File: src/rtl/params_pkg.sv
// Shared pipeline parameters, opcode set and access-size type.
// Mul/div helpers are used by ex_stage when EX_MULDIV_EN is defined.
package params_pkg;

    localparam int DATA_WIDTH     = 32;
    localparam int REGISTER_WIDTH = 5;
    localparam int MULDIV_CYCLES  = DATA_WIDTH;

    typedef enum logic [1:0] {
        BYTE = 2'd0,
        HALF = 2'd1,
        WORD = 2'd2
    } access_size_t;

    typedef enum logic [4:0] {
        ALU_ADD, ALU_SUB, ALU_AND, ALU_OR, ALU_XOR,
        ALU_SLL, ALU_SRL, ALU_SRA, ALU_SLT, ALU_SLTU, ALU_PASSB,
        ALU_MUL, ALU_MULH, ALU_MULHU,
        ALU_DIV, ALU_DIVU, ALU_REM, ALU_REMU
    } alu_op_t;

    function automatic logic is_muldiv(alu_op_t op);
        return op inside {ALU_MUL, ALU_MULH, ALU_MULHU,
                          ALU_DIV, ALU_DIVU, ALU_REM, ALU_REMU};
    endfunction

    function automatic logic is_mul(alu_op_t op);
        return op inside {ALU_MUL, ALU_MULH, ALU_MULHU};
    endfunction

endpackage

File: src/rtl/ex_muldiv_unit.sv
// Iterative mul/div: shift-add multiplier and restoring divider, one bit per cycle.
// Signed ops run on magnitudes; the sign is applied to the final result.
module ex_muldiv_unit
    import params_pkg::*;
#(
    parameter int W = MULDIV_CYCLES
) (
    input  logic         clk,
    input  logic         rst,
    input  logic         abort,
    input  logic         start,
    input  alu_op_t      op,
    input  logic [W-1:0] a,
    input  logic [W-1:0] b,
    output logic         busy,
    output logic         done,
    output logic [W-1:0] result
);

    localparam int CW = $clog2(W);
    localparam logic [CW-1:0] LAST = CW'(W - 1);

    alu_op_t        op_q;
    logic [CW-1:0]  cnt_q;
    logic           neg_q;
    logic           rneg_q;
    logic           div0_q;
    logic [W-1:0]   a_q;
    logic [W-1:0]   x_q;
    logic [W-1:0]   x_n;
    logic [2*W-1:0] y_q;
    logic [2*W-1:0] y_n;
    logic [2*W-1:0] acc_q;
    logic [2*W-1:0] acc_n;
    logic [W:0]     rem;
    logic [2*W-1:0] prod;
    logic [W-1:0]   quo;
    logic [W-1:0]   rmd;
    logic [W-1:0]   fin;
    logic           sgn;
    logic           sa;
    logic           sb;
    logic [W-1:0]   ma;
    logic [W-1:0]   mb;

    assign sgn  = op inside {ALU_MULH, ALU_DIV, ALU_REM};
    assign sa   = sgn & a[W-1];
    assign sb   = sgn & b[W-1];
    assign ma   = sa ? -a : a;
    assign mb   = sb ? -b : b;
    assign done = busy && (cnt_q == LAST);

    // x: multiplier / quotient, y: multiplicand / divisor, acc: product / remainder
    always_comb begin
        x_n   = x_q;
        y_n   = y_q;
        acc_n = acc_q;
        rem   = '0;
        if (is_mul(op_q)) begin
            if (x_q[0]) acc_n = acc_q + y_q;
            x_n = x_q >> 1;
            y_n = y_q << 1;
        end else begin
            rem = {acc_q[W-1:0], x_q[W-1]};
            x_n = x_q << 1;
            if (rem >= {1'b0, y_q[W-1:0]}) begin
                rem    = rem - {1'b0, y_q[W-1:0]};
                x_n[0] = 1'b1;
            end
            acc_n = {{(W-1){1'b0}}, rem};
        end
    end

    always_comb begin
        prod = neg_q ? -acc_n : acc_n;
        quo  = neg_q ? -x_n : x_n;
        rmd  = rneg_q ? -acc_n[W-1:0] : acc_n[W-1:0];
        unique case (op_q)
            ALU_MUL:             fin = prod[W-1:0];
            ALU_MULH, ALU_MULHU: fin = prod[2*W-1:W];
            ALU_DIV, ALU_DIVU:   fin = div0_q ? '1 : quo;
            default:             fin = div0_q ? a_q : rmd;
        endcase
    end

    always_ff @(posedge clk) begin
        if (rst || abort) begin
            busy   <= 1'b0;
            cnt_q  <= '0;
            result <= '0;
        end else if (start) begin
            busy   <= 1'b1;
            cnt_q  <= '0;
            op_q   <= op;
            neg_q  <= sa ^ sb;
            rneg_q <= sa;
            div0_q <= (b == '0);
            a_q    <= a;
            acc_q  <= '0;
            x_q    <= is_mul(op) ? mb : ma;
            y_q    <= {{W{1'b0}}, (is_mul(op) ? ma : mb)};
        end else if (busy) begin
            cnt_q <= cnt_q + 1'b1;
            x_q   <= x_n;
            y_q   <= y_n;
            acc_q <= acc_n;
            if (done) begin
                busy   <= 1'b0;
                result <= fin;
            end
        end
    end

endmodule

File: src/rtl/ex_stage.sv
// Execute stage: ALU / effective address, optional mul/div, EX/MEM register.
// Define EX_MULDIV_EN to build the iterative mul/div unit and its FSM.
module ex_stage
    import params_pkg::*;
#(
    parameter int DATA_WIDTH     = params_pkg::DATA_WIDTH,
    parameter int REGISTER_WIDTH = params_pkg::REGISTER_WIDTH
) (
    input  logic                      clk_i,
    input  logic                      rst_i,
    input  logic                      valid_i,
    input  alu_op_t                   alu_op_i,
    input  logic [DATA_WIDTH-1:0]     operand_a_i,
    input  logic [DATA_WIDTH-1:0]     operand_b_i,
    input  logic [DATA_WIDTH-1:0]     rs2_data_i,
    input  logic [REGISTER_WIDTH-1:0] wr_reg_i,
    input  logic                      is_load_i,
    input  logic                      is_store_i,
    input  logic                      reg_wr_en_i,
    input  access_size_t              access_size_i,
    input  logic                      mem_stall_i,
    input  logic                      flush_i,
    output logic                      stall_o,
    output logic                      mem_valid_o,
    output logic [DATA_WIDTH-1:0]     alu_result_o,
    output logic [DATA_WIDTH-1:0]     rs2_data_o,
    output logic [REGISTER_WIDTH-1:0] wr_reg_o,
    output logic                      is_load_o,
    output logic                      is_store_o,
    output logic                      reg_wr_en_o,
    output access_size_t              access_size_o
);

    logic [DATA_WIDTH-1:0] alu_res;
    logic [DATA_WIDTH-1:0] ex_result;
    logic [4:0]            shamt;
    logic                  load;

    assign shamt = operand_b_i[4:0];

    // Mul/div opcodes fall through to zero when no unit is built.
    always_comb begin
        alu_res = '0;
        unique case (alu_op_i)
            ALU_ADD:   alu_res = operand_a_i + operand_b_i;
            ALU_SUB:   alu_res = operand_a_i - operand_b_i;
            ALU_AND:   alu_res = operand_a_i & operand_b_i;
            ALU_OR:    alu_res = operand_a_i | operand_b_i;
            ALU_XOR:   alu_res = operand_a_i ^ operand_b_i;
            ALU_SLL:   alu_res = operand_a_i << shamt;
            ALU_SRL:   alu_res = operand_a_i >> shamt;
            ALU_SRA:   alu_res = $signed(operand_a_i) >>> shamt;
            ALU_SLT:   alu_res = {{(DATA_WIDTH-1){1'b0}},
                                  $signed(operand_a_i) < $signed(operand_b_i)};
            ALU_SLTU:  alu_res = {{(DATA_WIDTH-1){1'b0}},
                                  operand_a_i < operand_b_i};
            ALU_PASSB: alu_res = operand_b_i;
            default:   alu_res = '0;
        endcase
    end

`ifdef EX_MULDIV_EN
    typedef enum logic [1:0] {IDLE, BUSY, DONE} state_t;

    state_t                state;
    logic                  md_op;
    logic                  start;
    logic                  md_busy;
    logic                  md_done;
    logic [DATA_WIDTH-1:0] md_result;

    assign md_op = valid_i && is_muldiv(alu_op_i);
    // Never start while the memory stage is holding a live EX/MEM entry.
    assign start = (state == IDLE) && md_op && !flush_i
                   && !(mem_stall_i && mem_valid_o);

    ex_muldiv_unit #(
        .W(DATA_WIDTH)
    ) u_muldiv (
        .clk    (clk_i),
        .rst    (rst_i),
        .abort  (flush_i),
        .start  (start),
        .op     (alu_op_i),
        .a      (operand_a_i),
        .b      (operand_b_i),
        .busy   (md_busy),
        .done   (md_done),
        .result (md_result)
    );

    always_ff @(posedge clk_i) begin
        if (rst_i || flush_i) begin
            state <= IDLE;
        end else begin
            unique case (state)
                IDLE:    if (start) state <= BUSY;
                BUSY:    if (md_done) state <= DONE;
                DONE:    if (!mem_stall_i) state <= IDLE;
                default: state <= IDLE;
            endcase
        end
    end

    always_comb begin
        unique case (state)
            IDLE:    stall_o = (md_op && !flush_i) || mem_stall_i;
            BUSY:    stall_o = md_busy;
            default: stall_o = mem_stall_i;
        endcase
    end

    assign load = (state == DONE)
                  || ((state == IDLE) && valid_i && !is_muldiv(alu_op_i));
    assign ex_result = (state == DONE) ? md_result : alu_res;
`else
    assign stall_o   = mem_stall_i;
    assign load      = valid_i;
    assign ex_result = alu_res;
`endif

    always_ff @(posedge clk_i) begin
        if (rst_i) begin
            mem_valid_o   <= 1'b0;
            alu_result_o  <= '0;
            rs2_data_o    <= '0;
            wr_reg_o      <= '0;
            is_load_o     <= 1'b0;
            is_store_o    <= 1'b0;
            reg_wr_en_o   <= 1'b0;
            access_size_o <= BYTE;
        end else if (flush_i) begin
            mem_valid_o <= 1'b0;
        end else if (!mem_stall_i) begin
            mem_valid_o <= load;
            if (load) begin
                alu_result_o  <= ex_result;
                rs2_data_o    <= rs2_data_i;
                wr_reg_o      <= wr_reg_i;
                is_load_o     <= is_load_i;
                is_store_o    <= is_store_i;
                reg_wr_en_o   <= reg_wr_en_i;
                access_size_o <= access_size_i;
            end
        end
    end

endmodule

File: config.mk
export PLATFORM = asap7
export DESIGN_NAME = ex_stage
export DESIGN_NICKNAME = d
export VERILOG_FILES = /design/src/rtl/params_pkg.sv /design/src/rtl/ex_muldiv_unit.sv /design/src/rtl/ex_stage.sv
export SDC_FILE = /design/constraint.sdc
export NUM_CORES = 1
export LEC_CHECK = 0
export BUFFER_PORTS_ARGS = -buffer_cell BUFx2_ASAP7_75t_R
export CORE_ASPECT_RATIO = 2
export CORE_UTILIZATION = 30
export CORNER = TC
export CTS_BUF_LIST = BUFx8_ASAP7_75t_R BUFx16f_ASAP7_75t_R
export CTS_CLUSTER_DIAMETER = 5
export DETAILED_ROUTE_END_ITERATION = 8
export PLACE_DENSITY = 0.57
export REMOVE_ABC_BUFFERS = 1
export SLEW_MARGIN = 40
export SYNTH_ARGS = -nofsm -noshare
export SYNTH_HDL_FRONTEND = slang
export SYNTH_SLANG_ARGS = --single-unit
File: constraint.sdc
# times in ps, capacitances in fF
create_clock -name clk_i -period 620 [get_ports clk_i]
set_clock_uncertainty 20 [all_clocks]
set_input_delay 186 -clock clk_i [delete_from_list [all_inputs] [get_ports clk_i]]
set_output_delay 186 -clock clk_i [all_outputs]
set_load 10 [all_outputs]
[Word level (Yosys, flattened, before mapping)]
Cells that the tools add are included.
Operators by class
  muxes and demuxes: 1
  shifts and indexed selects: 3
  add/sub/neg operators: 2
  equal/unequal tests: 10
  bitwise operators: 5
  reduce and logical (&&, ||, !) cells: 3
  magnitude comparators: 2
Operator list (number)
  32-bit one-hot mux with 11 select lines: 1
  32-bit less-than comparator: 2
  32-bit adder: 1
  32-bit AND: 1
  32-bit bitwise OR: 1
  32-bit by 5-bit left shift with 32-bit output: 1
  32-bit by 5-bit >> shifter with 32-bit output: 1
  32-bit by 5-bit >>> shifter with 32-bit output: 1
  32-bit subtractor: 1
  32-bit bitwise XOR: 1
  5-bit by 3-bit equality test with 1-bit output, second input constant: 4
  5-bit by 4-bit equality test with 1-bit output, second input constant: 3
  5-bit by 2-bit equality test with 1-bit output, second input constant: 2
  5-bit by 1-bit equality test with 1-bit output, second input constant: 1
  5-bit logical NOT: 1
  3-bit AND reduction: 1
  1-bit inverter: 2
  2-bit OR reduction: 1
Word-level totals
  logic and storage cells: 34
  input port bits: 116
  bits in registers: 75
  output and inout bits: 76

[Logic depth before layout (Yosys ltp)]
Gate-level depths: netlist of run 1.
  word-level depth: 2
  mapped depth: 14
  gate-level depth less buffers: 11

[Worst setup path before layout of run 1]
Ideal clock, no wire load.
  path kind: input to register
  start: input operand_b_i[0]
  end: register alu_result_o[14]
  buffers on the path: 4
  setup slack: 4.6 ps
  arrival: 574.4 ps
  stages on the path: 14
  setup time: 21.0 ps
  path through: BUFx6f BUFx3 BUFx3 BUFx3 AND2x2 FAx1 MAJx2 OA211x2 OAI21x1 AO21x1 AND3x1 XNOR2x2 OA221x2 AOI221x1
Between the ends
  cells in the longest elaborated chain, start to end: 2
  elaborated cells between the ends (all ways): 6
  classes of those cells: 2 x add/sub; 3 x shift; 1 x mux
RTL lines
  start, declared: line ex_stage.sv:14  | input logic [DATA_WIDTH-1:0] operand_b_i,
  32-bit subtractor, or another cell as far along: line ex_stage.sv:46  | ALU_SUB: alu_res = operand_a_i - operand_b_i;
  32-bit one-hot mux with 11 select lines *: line ex_stage.sv:44  | unique case (alu_op_i)
  end signal, assigned: line ex_stage.sv:137  | alu_result_o <= ex_result;
  end, declared: line ex_stage.sv:25  | output logic [DATA_WIDTH-1:0] alu_result_o,
Mark *: on every way between the ends. The rest lies on a longest branch, timed or not.
A chain may end at the register's enable or synchronous reset.

[Worst setup path in the final report of run 1]
  start: input operand_b_i[0]
  end: register alu_result_o[27]
Same word-level chain as after synthesis.

==> results of run 1 <==
worst paths after layout:
path	start	endpoint	slack, ps	cells past startpoint
max	operand_b_i[0]	alu_result_o[27]$_SDFFE_PP0P_	58	11
min	alu_result_o[4]$_SDFFE_PP0P_	alu_result_o[4]$_SDFFE_PP0P_	40	1
max reg2reg	alu_result_o[30]$_SDFFE_PP0P_	alu_result_o[30]$_SDFFE_PP0P_	442	4
min reg2reg	alu_result_o[4]$_SDFFE_PP0P_	alu_result_o[4]$_SDFFE_PP0P_	40	1
through the flow:
stage	utilization [%]	TNS, ps	hold slack (ps)	area (sq um)
global placement	32.5	0	39.3	220
finish	33.0	0	39.9	223
global route	33.0	0	42.0	223
CTS	32.9	0	39.7	223
detailed placement	32.5	0	38.1	220
floorplan	-	-116	35.8	192
cell usage in the layout (no fill, tap or decap), types with 14 or more instances in the layout:
cell,count
OA21x2,112
AOI211x1,27
AND3x1,59
OR4x1,19
OAI21x1,35
AO221x1,39
INVx1,173
OA22x2,14
NAND2x1,115
AND4x1,32
AOI21x1,34
BUFx3,44
XNOR2x2,55
AO21x1,183
OR3x1,96
MAJx2,54
XOR2x2,35
NOR2x1,50
OA211x2,185
OR2x2,80
BUFx2,190
AOI221x1,18
DFFHQNx1,75
AND2x2,127
flip-flops by register name (all words and copies together) (netlist names):
signal and count:
access_size_o 2, is_load_o 1, is_store_o 1, alu_result_o 32, wr_reg_o 5, mem_valid_o 1, rs2_data_o 32, reg_wr_en_o 1
report_power, final:
| group | internal (mW) | switching (mW) | total [mW] |
|---|---|---|---|
| registers | 0.153 | 0.00293 | 0.156 |
| clock network | 0.0892 | 0.0674 | 0.157 |
| logic | 0.177 | 0.235 | 0.412 |
| total | 0.419 | 0.305 | 0.724 |
logic make-up after synthesis:
family	Yosys count	share of synthesized area [%]
AND/OR/NAND/NOR	601	26.8
buffers and inverters	337	9.91
XOR/XNOR	94	7.42
flip-flops	75	10.7
AO/OA/AOI/OAI	712	41.5
adder cells (fa/ha/maj)	56	3.67
worst max-delay path, cell delays in order:
cell and delay (ps):
BUFx3 24, BUFx10 37, NAND2x1 55, OA211x2 38, OR3x1 18, AND2x2 23, AOI211x1 25, OA21x2 34
OR4x1 38, AO221x1 33, OA211x2 36
layer usage:
metal / GRT usage (%) / vias to the layer above / routed length (um)
M7: 1.15 / - / 92
M6: 0.0319 / 16 / 3
M5: 9.91 / 17 / 1050
M4: 2.76 / 415 / 678
M3: 27.5 / 1478 / 4400
M2: 18.8 / 10800 / 2150
M1: - / 6968 / -
cell type report:
class                   count  area, sq um
flip-flops and latches     75         21.9
inverters                 177         7.81
multi-input cells        1463          162
well taps                 272         7.93
clock buffers              13         2.71
fillers                  3328          453
clock inverters             3        0.423
repair buffers            251         20.5
==> reports/summary.txt, run 1 <==
CTS tree = built
Hold buffer count at cts = 0
Pleak = 188 nW
Register area share after synthesis = 10.7%
Syn-to-layout area delta = 9.39%
Power per cell area = 3240 nW/um^2
Cell Count, Final, Fillers Out = 2,254
Yosys warns = 1
Unique masters post-synth = 48
Min Tclk post-route = 562 ps
Core Region = 676 sq um
H-tree depth = 3
Routed WL = 8.37 mm
Final GP Congestion = 0.684
Avg WL per Cell = 3.71 um
Total global-route track usage = 12.3%
DRC Markers = 0
Fin worst setup slack = 57.9 ps
MaxCap Viol Count = 0
Top post-synthesis cells by area = DFFHQNx1 (11%), OA211x2 (11%), AO21x1 (7.8%)
Ys async rst share = 0%
Clk buf depth = 2
Post-CTS setup buffer count = 0
Area share of the leading cell type in the synthesized netlist = 10.7%
Ant. Diodes = 0
Clock root buffer = BUFx8
Crit. End Element = register
Cts repair resizes = 0
Full die area = 795 sq um
Worst path arrival time = 599 ps
Later-pin clock latency in the skew report = 61 ps
Post-synth top area cell = DFFHQNx1
CTS buffer count = 9
Vias per inst = 8.73
Mapped cell area = 204 sq um
Post-synth top flop = DFFHQNx1
Startpoint Class = input pin
Global-route wire length before repair = 11.4 mm
Peak supply drop = 1.21 mV
Max-slew headroom = 50.9%
Die Wd = 20.4 um
RSZ-0062 raised after global routing = false
Vias in the first global route = 17.7k
Worst slew pin tran = 157 ps
Hold Path Class = reg2reg
Pre-CTS setup slack = 32.7 ps
Pin count of the biggest net entering global routing = 70
Synth Register Bits = 75
Initial DRC Count = 402
Num rows = 136
Io pins = 192
HPWL Detailed = 6.88 mm
Overall power = 0.724 mW
Global route overflow = 0
CP max FO = 69
Port buffer count = 191
Share of cells above drive strength 1 = 48.9%
Kind of critical path = in2reg
Vias = 19.7k
Outcome = complete, no violations
Slew Limit Fails = 0
Most common cell in the netlist = OA211x2
ANT nets after route = 0
Nets = 2,095
Starting Density = 30.2%
Clock slew at reported path FFs = 19 ps
F_max = 1780 MHz
Final Cycle Share = 90.7%
1st-pass router iterations = 5
# setup viols final = 0
Syn avg cell area = 0.109 sq um
Critical Path RT = 657 ps
Hold Vio Cnt, Final = 0
Synthesized netlist cell count = 1,875
CTS sink count = 75
Top cells by count, synth = OA211x2 (185), AO21x1 (183), INVx1 (175)
Placed cell count = 2,236
Die height = 38.9 um
No activity file was read; power rests on OpenSTA's default activity.
==> run 2: changes to the inputs <==
CTS_BUF_LIST = BUFx16f_ASAP7_75t_R   (was BUFx8_ASAP7_75t_R BUFx16f_ASAP7_75t_R)
SKIP_CTS_REPAIR_TIMING = 1   (was not set)
SYNTH_HIERARCHICAL = 1   (was not set)
SYNTH_MINIMUM_KEEP_SIZE = 0   (was not set)
==> run 2 against run 1 <==
Effect of this change: sequential power hardly changed; power up 7.8%; sequential share of layout area is essentially flat; utilization grew 0.11 points; maximum frequency shrank 1.9%; via count is 0.50% lower; critical path depth stayed put; largest power group unchanged.
==> reports/summary.txt, run 2 <==
Hold Path Class = reg2reg
Pin count of the biggest net entering global routing = 70 (unchanged)
Power per cell area = 3480 nW/um^2 (+7.4%)
CP max stage cell = NAND2x1
Core Region = 676 sq um (unchanged)
Biggest regs = alu_result_o x32, rs2_data_o x32, wr_reg_o x5
Final Cycle Share = 92.4% (+1.8 points)
Total global-route track usage = 12.3% (about the same)
Synth Register Bits = 75 (unchanged)
Top post-synthesis cells by area = DFFHQNx1 (11%), OA211x2 (11%), AO21x1 (7.8%)
Worst r2r dst = alu_result_o[30]$_SDFFE_PP0P_
Later-pin clock latency in the skew report = 53 ps (-8 ps)
H-tree depth = 3 (unchanged)
Clk network pwr share = 27.2% (+5.6 points)
Unique masters post-synth = 48 (unchanged)
Vias per inst = 8.69 (-0.42%)
Placed cell count = 2,236 (unchanged)
Routed WL = 8.36 mm (-0.11%)
CTS sink count = 75 (unchanged)
Synthesized netlist cell count = 1,875 (unchanged)
Clock slew at reported path FFs = 13 ps (-6 ps)
Critical Path RT = 643 ps (-14 ps)
Pleak = 189 nW (+0.85%)
Vias in the first global route = 17.6k (-0.079%)
Post-synth top flop = DFFHQNx1
Die Wd = 20.4 um (unchanged)
Pre-CTS setup slack = 32.7 ps (unchanged)
Area share of the leading cell type in the synthesized netlist = 10.7% (unchanged)
ANT nets after route = 0 (unchanged)
Slew Limit Fails = 0 (unchanged)
Setup crit start = operand_b_i[0]
CTS tree = built
Grt M2 use = 18.8% (-0.030 points)
Post-synth top area cell = DFFHQNx1
Global-route wire length before repair = 11.4 mm (about the same)
Cell Area, Placed = 220 sq um (unchanged)
Hold Path Depth = 1 (unchanged)
Starting Density = 30.2% (unchanged)
Share of cells above drive strength 1 = 48.9% (-0.052 points)
Die height = 38.9 um (unchanged)
Fin worst setup slack = 46.9 ps (-10.9 ps)
Min Hold Slack = 39.9 ps (-0.0394 ps)
Clk buf depth = 2 (unchanged)
M3 track demand over resource = 27.8% (+0.30 points)
Clock root buffer = BUFx16f
Register area share after synthesis = 10.7% (unchanged)
Final GP Congestion = 0.684 (unchanged)
Initial DRC Count = 480 (+19%)
1st-pass router iterations = 4 (-1)
Num rows = 136 (unchanged)
Full die area = 795 sq um (unchanged)
Overall power = 0.780 mW (+7.8%)
RSZ-0062 raised after global routing = false
F_max = 1750 MHz (-1.9%)
CTS buffer count = 9 (unchanged)
Net Sw Power = 0.315 mW (+3.3%)
Most common cell in the netlist = OA211x2
Yosys warns = 32 (+31)
Syn-to-layout area delta = 9.76%
Max-slew headroom = 41.8% (-9.1 points)
DRC Markers = 0 (unchanged)
Cell Count, Final, Fillers Out = 2,252 (-0.089%)
Global route overflow = 0 (unchanged)
Startpoint Class = input pin
Most frequent cells in the layout = BUFx2 (190), OA211x2 (185), AO21x1 (183), INVx1 (173), AND2x2 (127)
Critical Path Sink = alu_result_o[27]$_SDFFE_PP0P_
Crit. End Element = register
# setup viols final = 0 (unchanged)
Top Usage Layer GRT = M3
Worst path arrival time = 596 ps (-4 ps)
Ys async rst share = 0% (unchanged)
Worst-path cell chain = BUFx3 > BUFx10 > NAND2x1 > OA211x2 > OR3x1 > AND2x2 > AOI211x1 > OA21x2 > OR4x1 > AO221x1 > OA211x2
Nets = 2,093 (-0.095%)
Setup slack, reg-to-reg = 443 ps (about the same)
Min Tclk post-route = 573 ps (+10.9 ps)
Worst slew pin tran = 186 ps (+29.0 ps)
Io pins = 192 (unchanged)
Vias = 19.6k (-0.50%)
Worst-case reg-to-reg path depth = 4 (unchanged)
Post-layout util = 33.1% (+0.11 points)
Post-route cell area = 224 sq um (+0.34%)
Sequential power share = 20.2% (-1.3 points)
CP max FO = 69 (unchanged)
Cell Int Power = 0.465 mW (+11%)
RR Startpoint = alu_result_o[30]$_SDFFE_PP0P_
Grt M4 use = 2.43% (-0.33 points)
Ant. Diodes = 0 (unchanged)
Kind of critical path = in2reg
Slowest stage delay, CP = 53 ps (-2 ps)
Peak supply drop = 1.41 mV (+16%)
HPWL Detailed = 6.88 mm (unchanged)
Avg WL per Cell = 3.71 um (about the same)
Outcome = complete, no violations
Top cells by count, synth = OA211x2 (185), AO21x1 (183), INVx1 (175)
Net Sw Frac = 40.4% (-1.7 points)
Most common cell after layout, fill and taps aside = BUFx2
MaxCap Viol Count = 0 (unchanged)
Combinational power share = 52.7% (-4.2 points)
Syn avg cell area = 0.109 sq um (unchanged)
Mapped cell area = 204 sq um (unchanged)
Hold Vio Cnt, Final = 0 (unchanged)
Setup tns final = 0 ps (unchanged)
Crit-path most repeated cell = OA211x2
Port buffer count = 191 (unchanged)
## run 2: changes by cell type in the layout (fill, tap and decap cells not counted), sizes merged
cell and change:
INV +1, BUF -3
## run 2: kinds of logic (layout without fill, tap and decap cells)
family / after synthesis / after routing / share of synthesized area [%]
AO/OA/AOI/OAI: 712 / 712 / 41.5
AND/OR/NAND/NOR: 601 / 601 / 26.8
buffers and inverters: 337 / 442 / 9.91
adder cells (fa/ha/maj): 56 / 56 / 3.67
flip-flops: 75 / 75 / 10.7
XOR/XNOR: 94 / 94 / 7.42
## run 2: worst max-delay path, delay by kind of cell
family / cells / cell delay [ps]
AND/OR/NAND/NOR: 4 / 131
buffers and inverters: 2 / 61
AO/OA/AOI/OAI: 5 / 167
## run 2: layout make-up
cell class | count | area, sq um
flip-flops and latches | 75 | 21.9
multi-input cells | 1463 | 162
repair buffers | 249 | 20.1
clock inverters | 4 | 0.481
inverters | 177 | 7.81
fillers | 3331 | 452
clock buffers | 12 | 3.85
well taps | 272 | 7.93
## run 2: routing by layer
layer | wire (um) | up-vias
M7 | 96 | -
M6 | 13 | 16
M5 | 1020 | 21
M4 | 678 | 416
M3 | 4430 | 1460
M2 | 2130 | 10700
M1 | - | 6964
## run 2: power groups by stage
stage / clock network, mW / registers [mW] / logic, mW
finish: 0.212 / 0.157 / 0.411
global placement: 0 / 0.161 / 0.403
global route: 0.221 / 0.157 / 0.420
floorplan: 0 / 0.160 / 0.295
detailed placement: 0 / 0.161 / 0.405
CTS: 0.215 / 0.157 / 0.406
## run 2: worst min-delay path by stage
stage                     slack [ps]                       endpoint                          start
after global placement            39   alu_result_o[4]$_SDFFE_PP0P_   alu_result_o[4]$_SDFFE_PP0P_
after floorplan                   36  alu_result_o[10]$_SDFFE_PP0P_  alu_result_o[10]$_SDFFE_PP0P_
final                             40   alu_result_o[4]$_SDFFE_PP0P_   alu_result_o[4]$_SDFFE_PP0P_
after global routing              42   alu_result_o[4]$_SDFFE_PP0P_   alu_result_o[4]$_SDFFE_PP0P_
after detailed placement          38   alu_result_o[4]$_SDFFE_PP0P_   alu_result_o[4]$_SDFFE_PP0P_
after CTS                         40   alu_result_o[4]$_SDFFE_PP0P_   alu_result_o[4]$_SDFFE_PP0P_
==> run 3: changes to the inputs <==
PLACE_DENSITY = 0.56   (was 0.57)
clock period = 604 ps   (was 620 ps; I/O delays follow)
==> run 3 against run 2 <==
Effect of this change: register-to-register slack worse by 17 ps; combinational power is 3% higher; setup slack worse by 0.64 ps; die area stayed put; sequential power is 3% higher; final area is 0.57% higher; worst hold slack better by 0.87 ps; clock power is 3% lower; largest power group unchanged.
==> reports/summary.txt, run 3 (synthesis gave the netlist of run 2 again) <==
# setup viols final = 0 (unchanged)
Worst-case reg-to-reg path depth = 4 (unchanged)
Setup crit start = operand_b_i[0]
Power per cell area = 3510 nW/um^2 (+0.84%)
Clk buf depth = 2 (unchanged)
Most frequent cells in the layout = BUFx2 (190), OA211x2 (185), AO21x1 (183), INVx1 (173), AND2x2 (127)
Ant. Diodes = 0 (unchanged)
Crit. End Element = register
Kind of critical path = in2reg
Clock slew at reported path FFs = 13 ps (about the same)
Global route overflow = 0 (unchanged)
Clk network pwr share = 25.9% (-1.3 points)
Hold_sp = alu_result_o[10]$_SDFFE_PP0P_
HPWL Detailed = 6.93 mm (+0.72%)
Syn-to-layout area delta = 10.4%
H-tree depth = 3 (unchanged)
# fillers = 3,303 (-0.84%)
RSZ-0062 raised after global routing = false
Cell Count, Final, Fillers Out = 2,266 (+0.62%)
ANT nets after route = 0 (unchanged)
Initial DRC Count = 458 (-4.6%)
FF+latch area = 21.9 sq um (unchanged)
Cell Area, Placed = 221 sq um (+0.77%)
Core Region = 676 sq um (unchanged)
Combinational power share = 53.7% (+1.0 points)
Slew Limit Fails = 0 (unchanged)
Avg WL per Cell = 3.71 um (-0.11%)
Die height = 38.9 um (unchanged)
Pin count of the biggest net entering global routing = 60 (-14%)
Fin worst setup slack = 46.3 ps (-0.640 ps)
1st-pass router iterations = 5 (+1)
Vias = 19.8k (+1.2%)
Num rows = 136 (unchanged)
Later-pin clock latency in the skew report = 55 ps (+2 ps)
M3 wire length = 4.53 mm (+2.3%)
Worst path arrival time = 570 ps (-25 ps)
Biggest regs = alu_result_o x32, rs2_data_o x32, wr_reg_o x5
CTS tree = built
Sequential power share = 20.4% (+0.2 points)
Clock root buffer = BUFx16f
MaxCap Viol Count = 0 (unchanged)
CTS buffer count = 9 (unchanged)
Pre-CTS setup slack = 18.7 ps (-14.0 ps)
Startpoint Class = input pin
Critical Path RT = 617 ps (-26 ps)
Vias per inst = 8.74 (+0.58%)
Final GP Congestion = 0.679 (-0.72%)
Post-layout util = 33.3% (+0.19 points)
DRC Markers = 0 (unchanged)
Overall power = 0.791 mW (+1.4%)
Io pins = 192 (unchanged)
Min Hold Slack = 40.7 ps (+0.871 ps)
CP max FO = 59 (-14%)
Port buffer count = 191 (unchanged)
Pleak = 192 nW (+1.3%)
Share of cells above drive strength 1 = 49.2% (+0.36 points)
F_max = 1790 MHz
Routed WL = 8.41 mm (+0.51%)
Outcome = complete, no violations
Post-route cell area = 225 sq um (+0.57%)
CTS sink count = 75 (unchanged)
Max-slew headroom = 48.4% (+6.5 points)
Placed cell count = 2,250 (+0.63%)
Multi-input combinational cell area = 162 sq um (unchanged)
Net Sw Power = 0.322 mW (+2.2%)
Nets = 2,107 (+0.67%)
Net Sw Frac = 40.7% (+0.31 points)
Min Tclk post-route = 558 ps
WL M4 = 747 um (+10%)
M2 WL = 2.09 mm (-1.7%)
Most common cell after layout, fill and taps aside = BUFx2
Die Wd = 20.4 um (unchanged)
Worst slew pin tran = 165 ps (-20.9 ps)
Full die area = 795 sq um (unchanged)
Cell Int Power = 0.469 mW (+0.88%)
Setup tns final = 0 ps (unchanged)
Global-route wire length before repair = 11.5 mm (+0.23%)
Hold Path Class = reg2reg
Hold Vio Cnt, Final = 0 (unchanged)
Total global-route track usage = 12.3% (+0.047 points)
Peak supply drop = 1.45 mV (+3.2%)
Starting Density = 30.2% (unchanged)
Vias in the first global route = 17.7k (+0.26%)
RR Startpoint = alu_result_o[30]$_SDFFE_PP0P_
Hold Path Depth = 1 (unchanged)
Final Cycle Share = 92.3%
-- run 3: changes by cell type in the layout (fill, tap and decap cells not counted), sizes merged --
cell     delta
BUF        +13
CKINVDC     -1
INV         +2
-- run 3: metal layers --
metal / share of wire (%) / GRT usage, % / vias to the layer above
M2: 25 / 18.9 / 10700
M1: - / - / 6993
M7: 0.58 / 0.601 / -
M4: 8.9 / 2.73 / 389
M6: 0.048 / 0.0558 / 8
M5: 12 / 9.32 / 10
M3: 54 / 28.4 / 1666
-- run 3: worst paths after layout --
kind / endpoint / slack, ps
min: alu_result_o[10]$_SDFFE_PP0P_ / 41
min reg2reg: alu_result_o[10]$_SDFFE_PP0P_ / 41
max reg2reg: alu_result_o[30]$_SDFFE_PP0P_ / 426
max: alu_result_o[17]$_SDFFE_PP0P_ / 46
-- run 3: cell type report --
cell class | count | area share [%]
Tap cell | 272 | 3.52
Inverter | 177 | 3.47
Sequential cell | 75 | 9.71
Multi-Input combinational cell | 1463 | 71.9
Clock inverter | 5 | 0.168
Clock buffer | 11 | 1.57
Timing Repair Buffer | 263 | 9.66
-- run 3: critical path, stage by stage --
cell and delay, ps:
BUFx3 23, BUFx10 36, BUFx3 47, NAND2x1 18, OA211x2 42, NOR2x1 16, AOI21x1 20, AND2x2 32
OR3x1 28, AO21x1 28, OA211x2 44, AOI221x1 15
-- run 3: power by group through the flow --
stage	sequential (mW)	combinational (mW)	clock [mW]
after floorplan	0.165	0.303	0
after global placement	0.165	0.417	0
after detailed placement	0.165	0.418	0
after CTS	0.161	0.420	0.210
after global routing	0.161	0.434	0.215
final	0.161	0.425	0.205
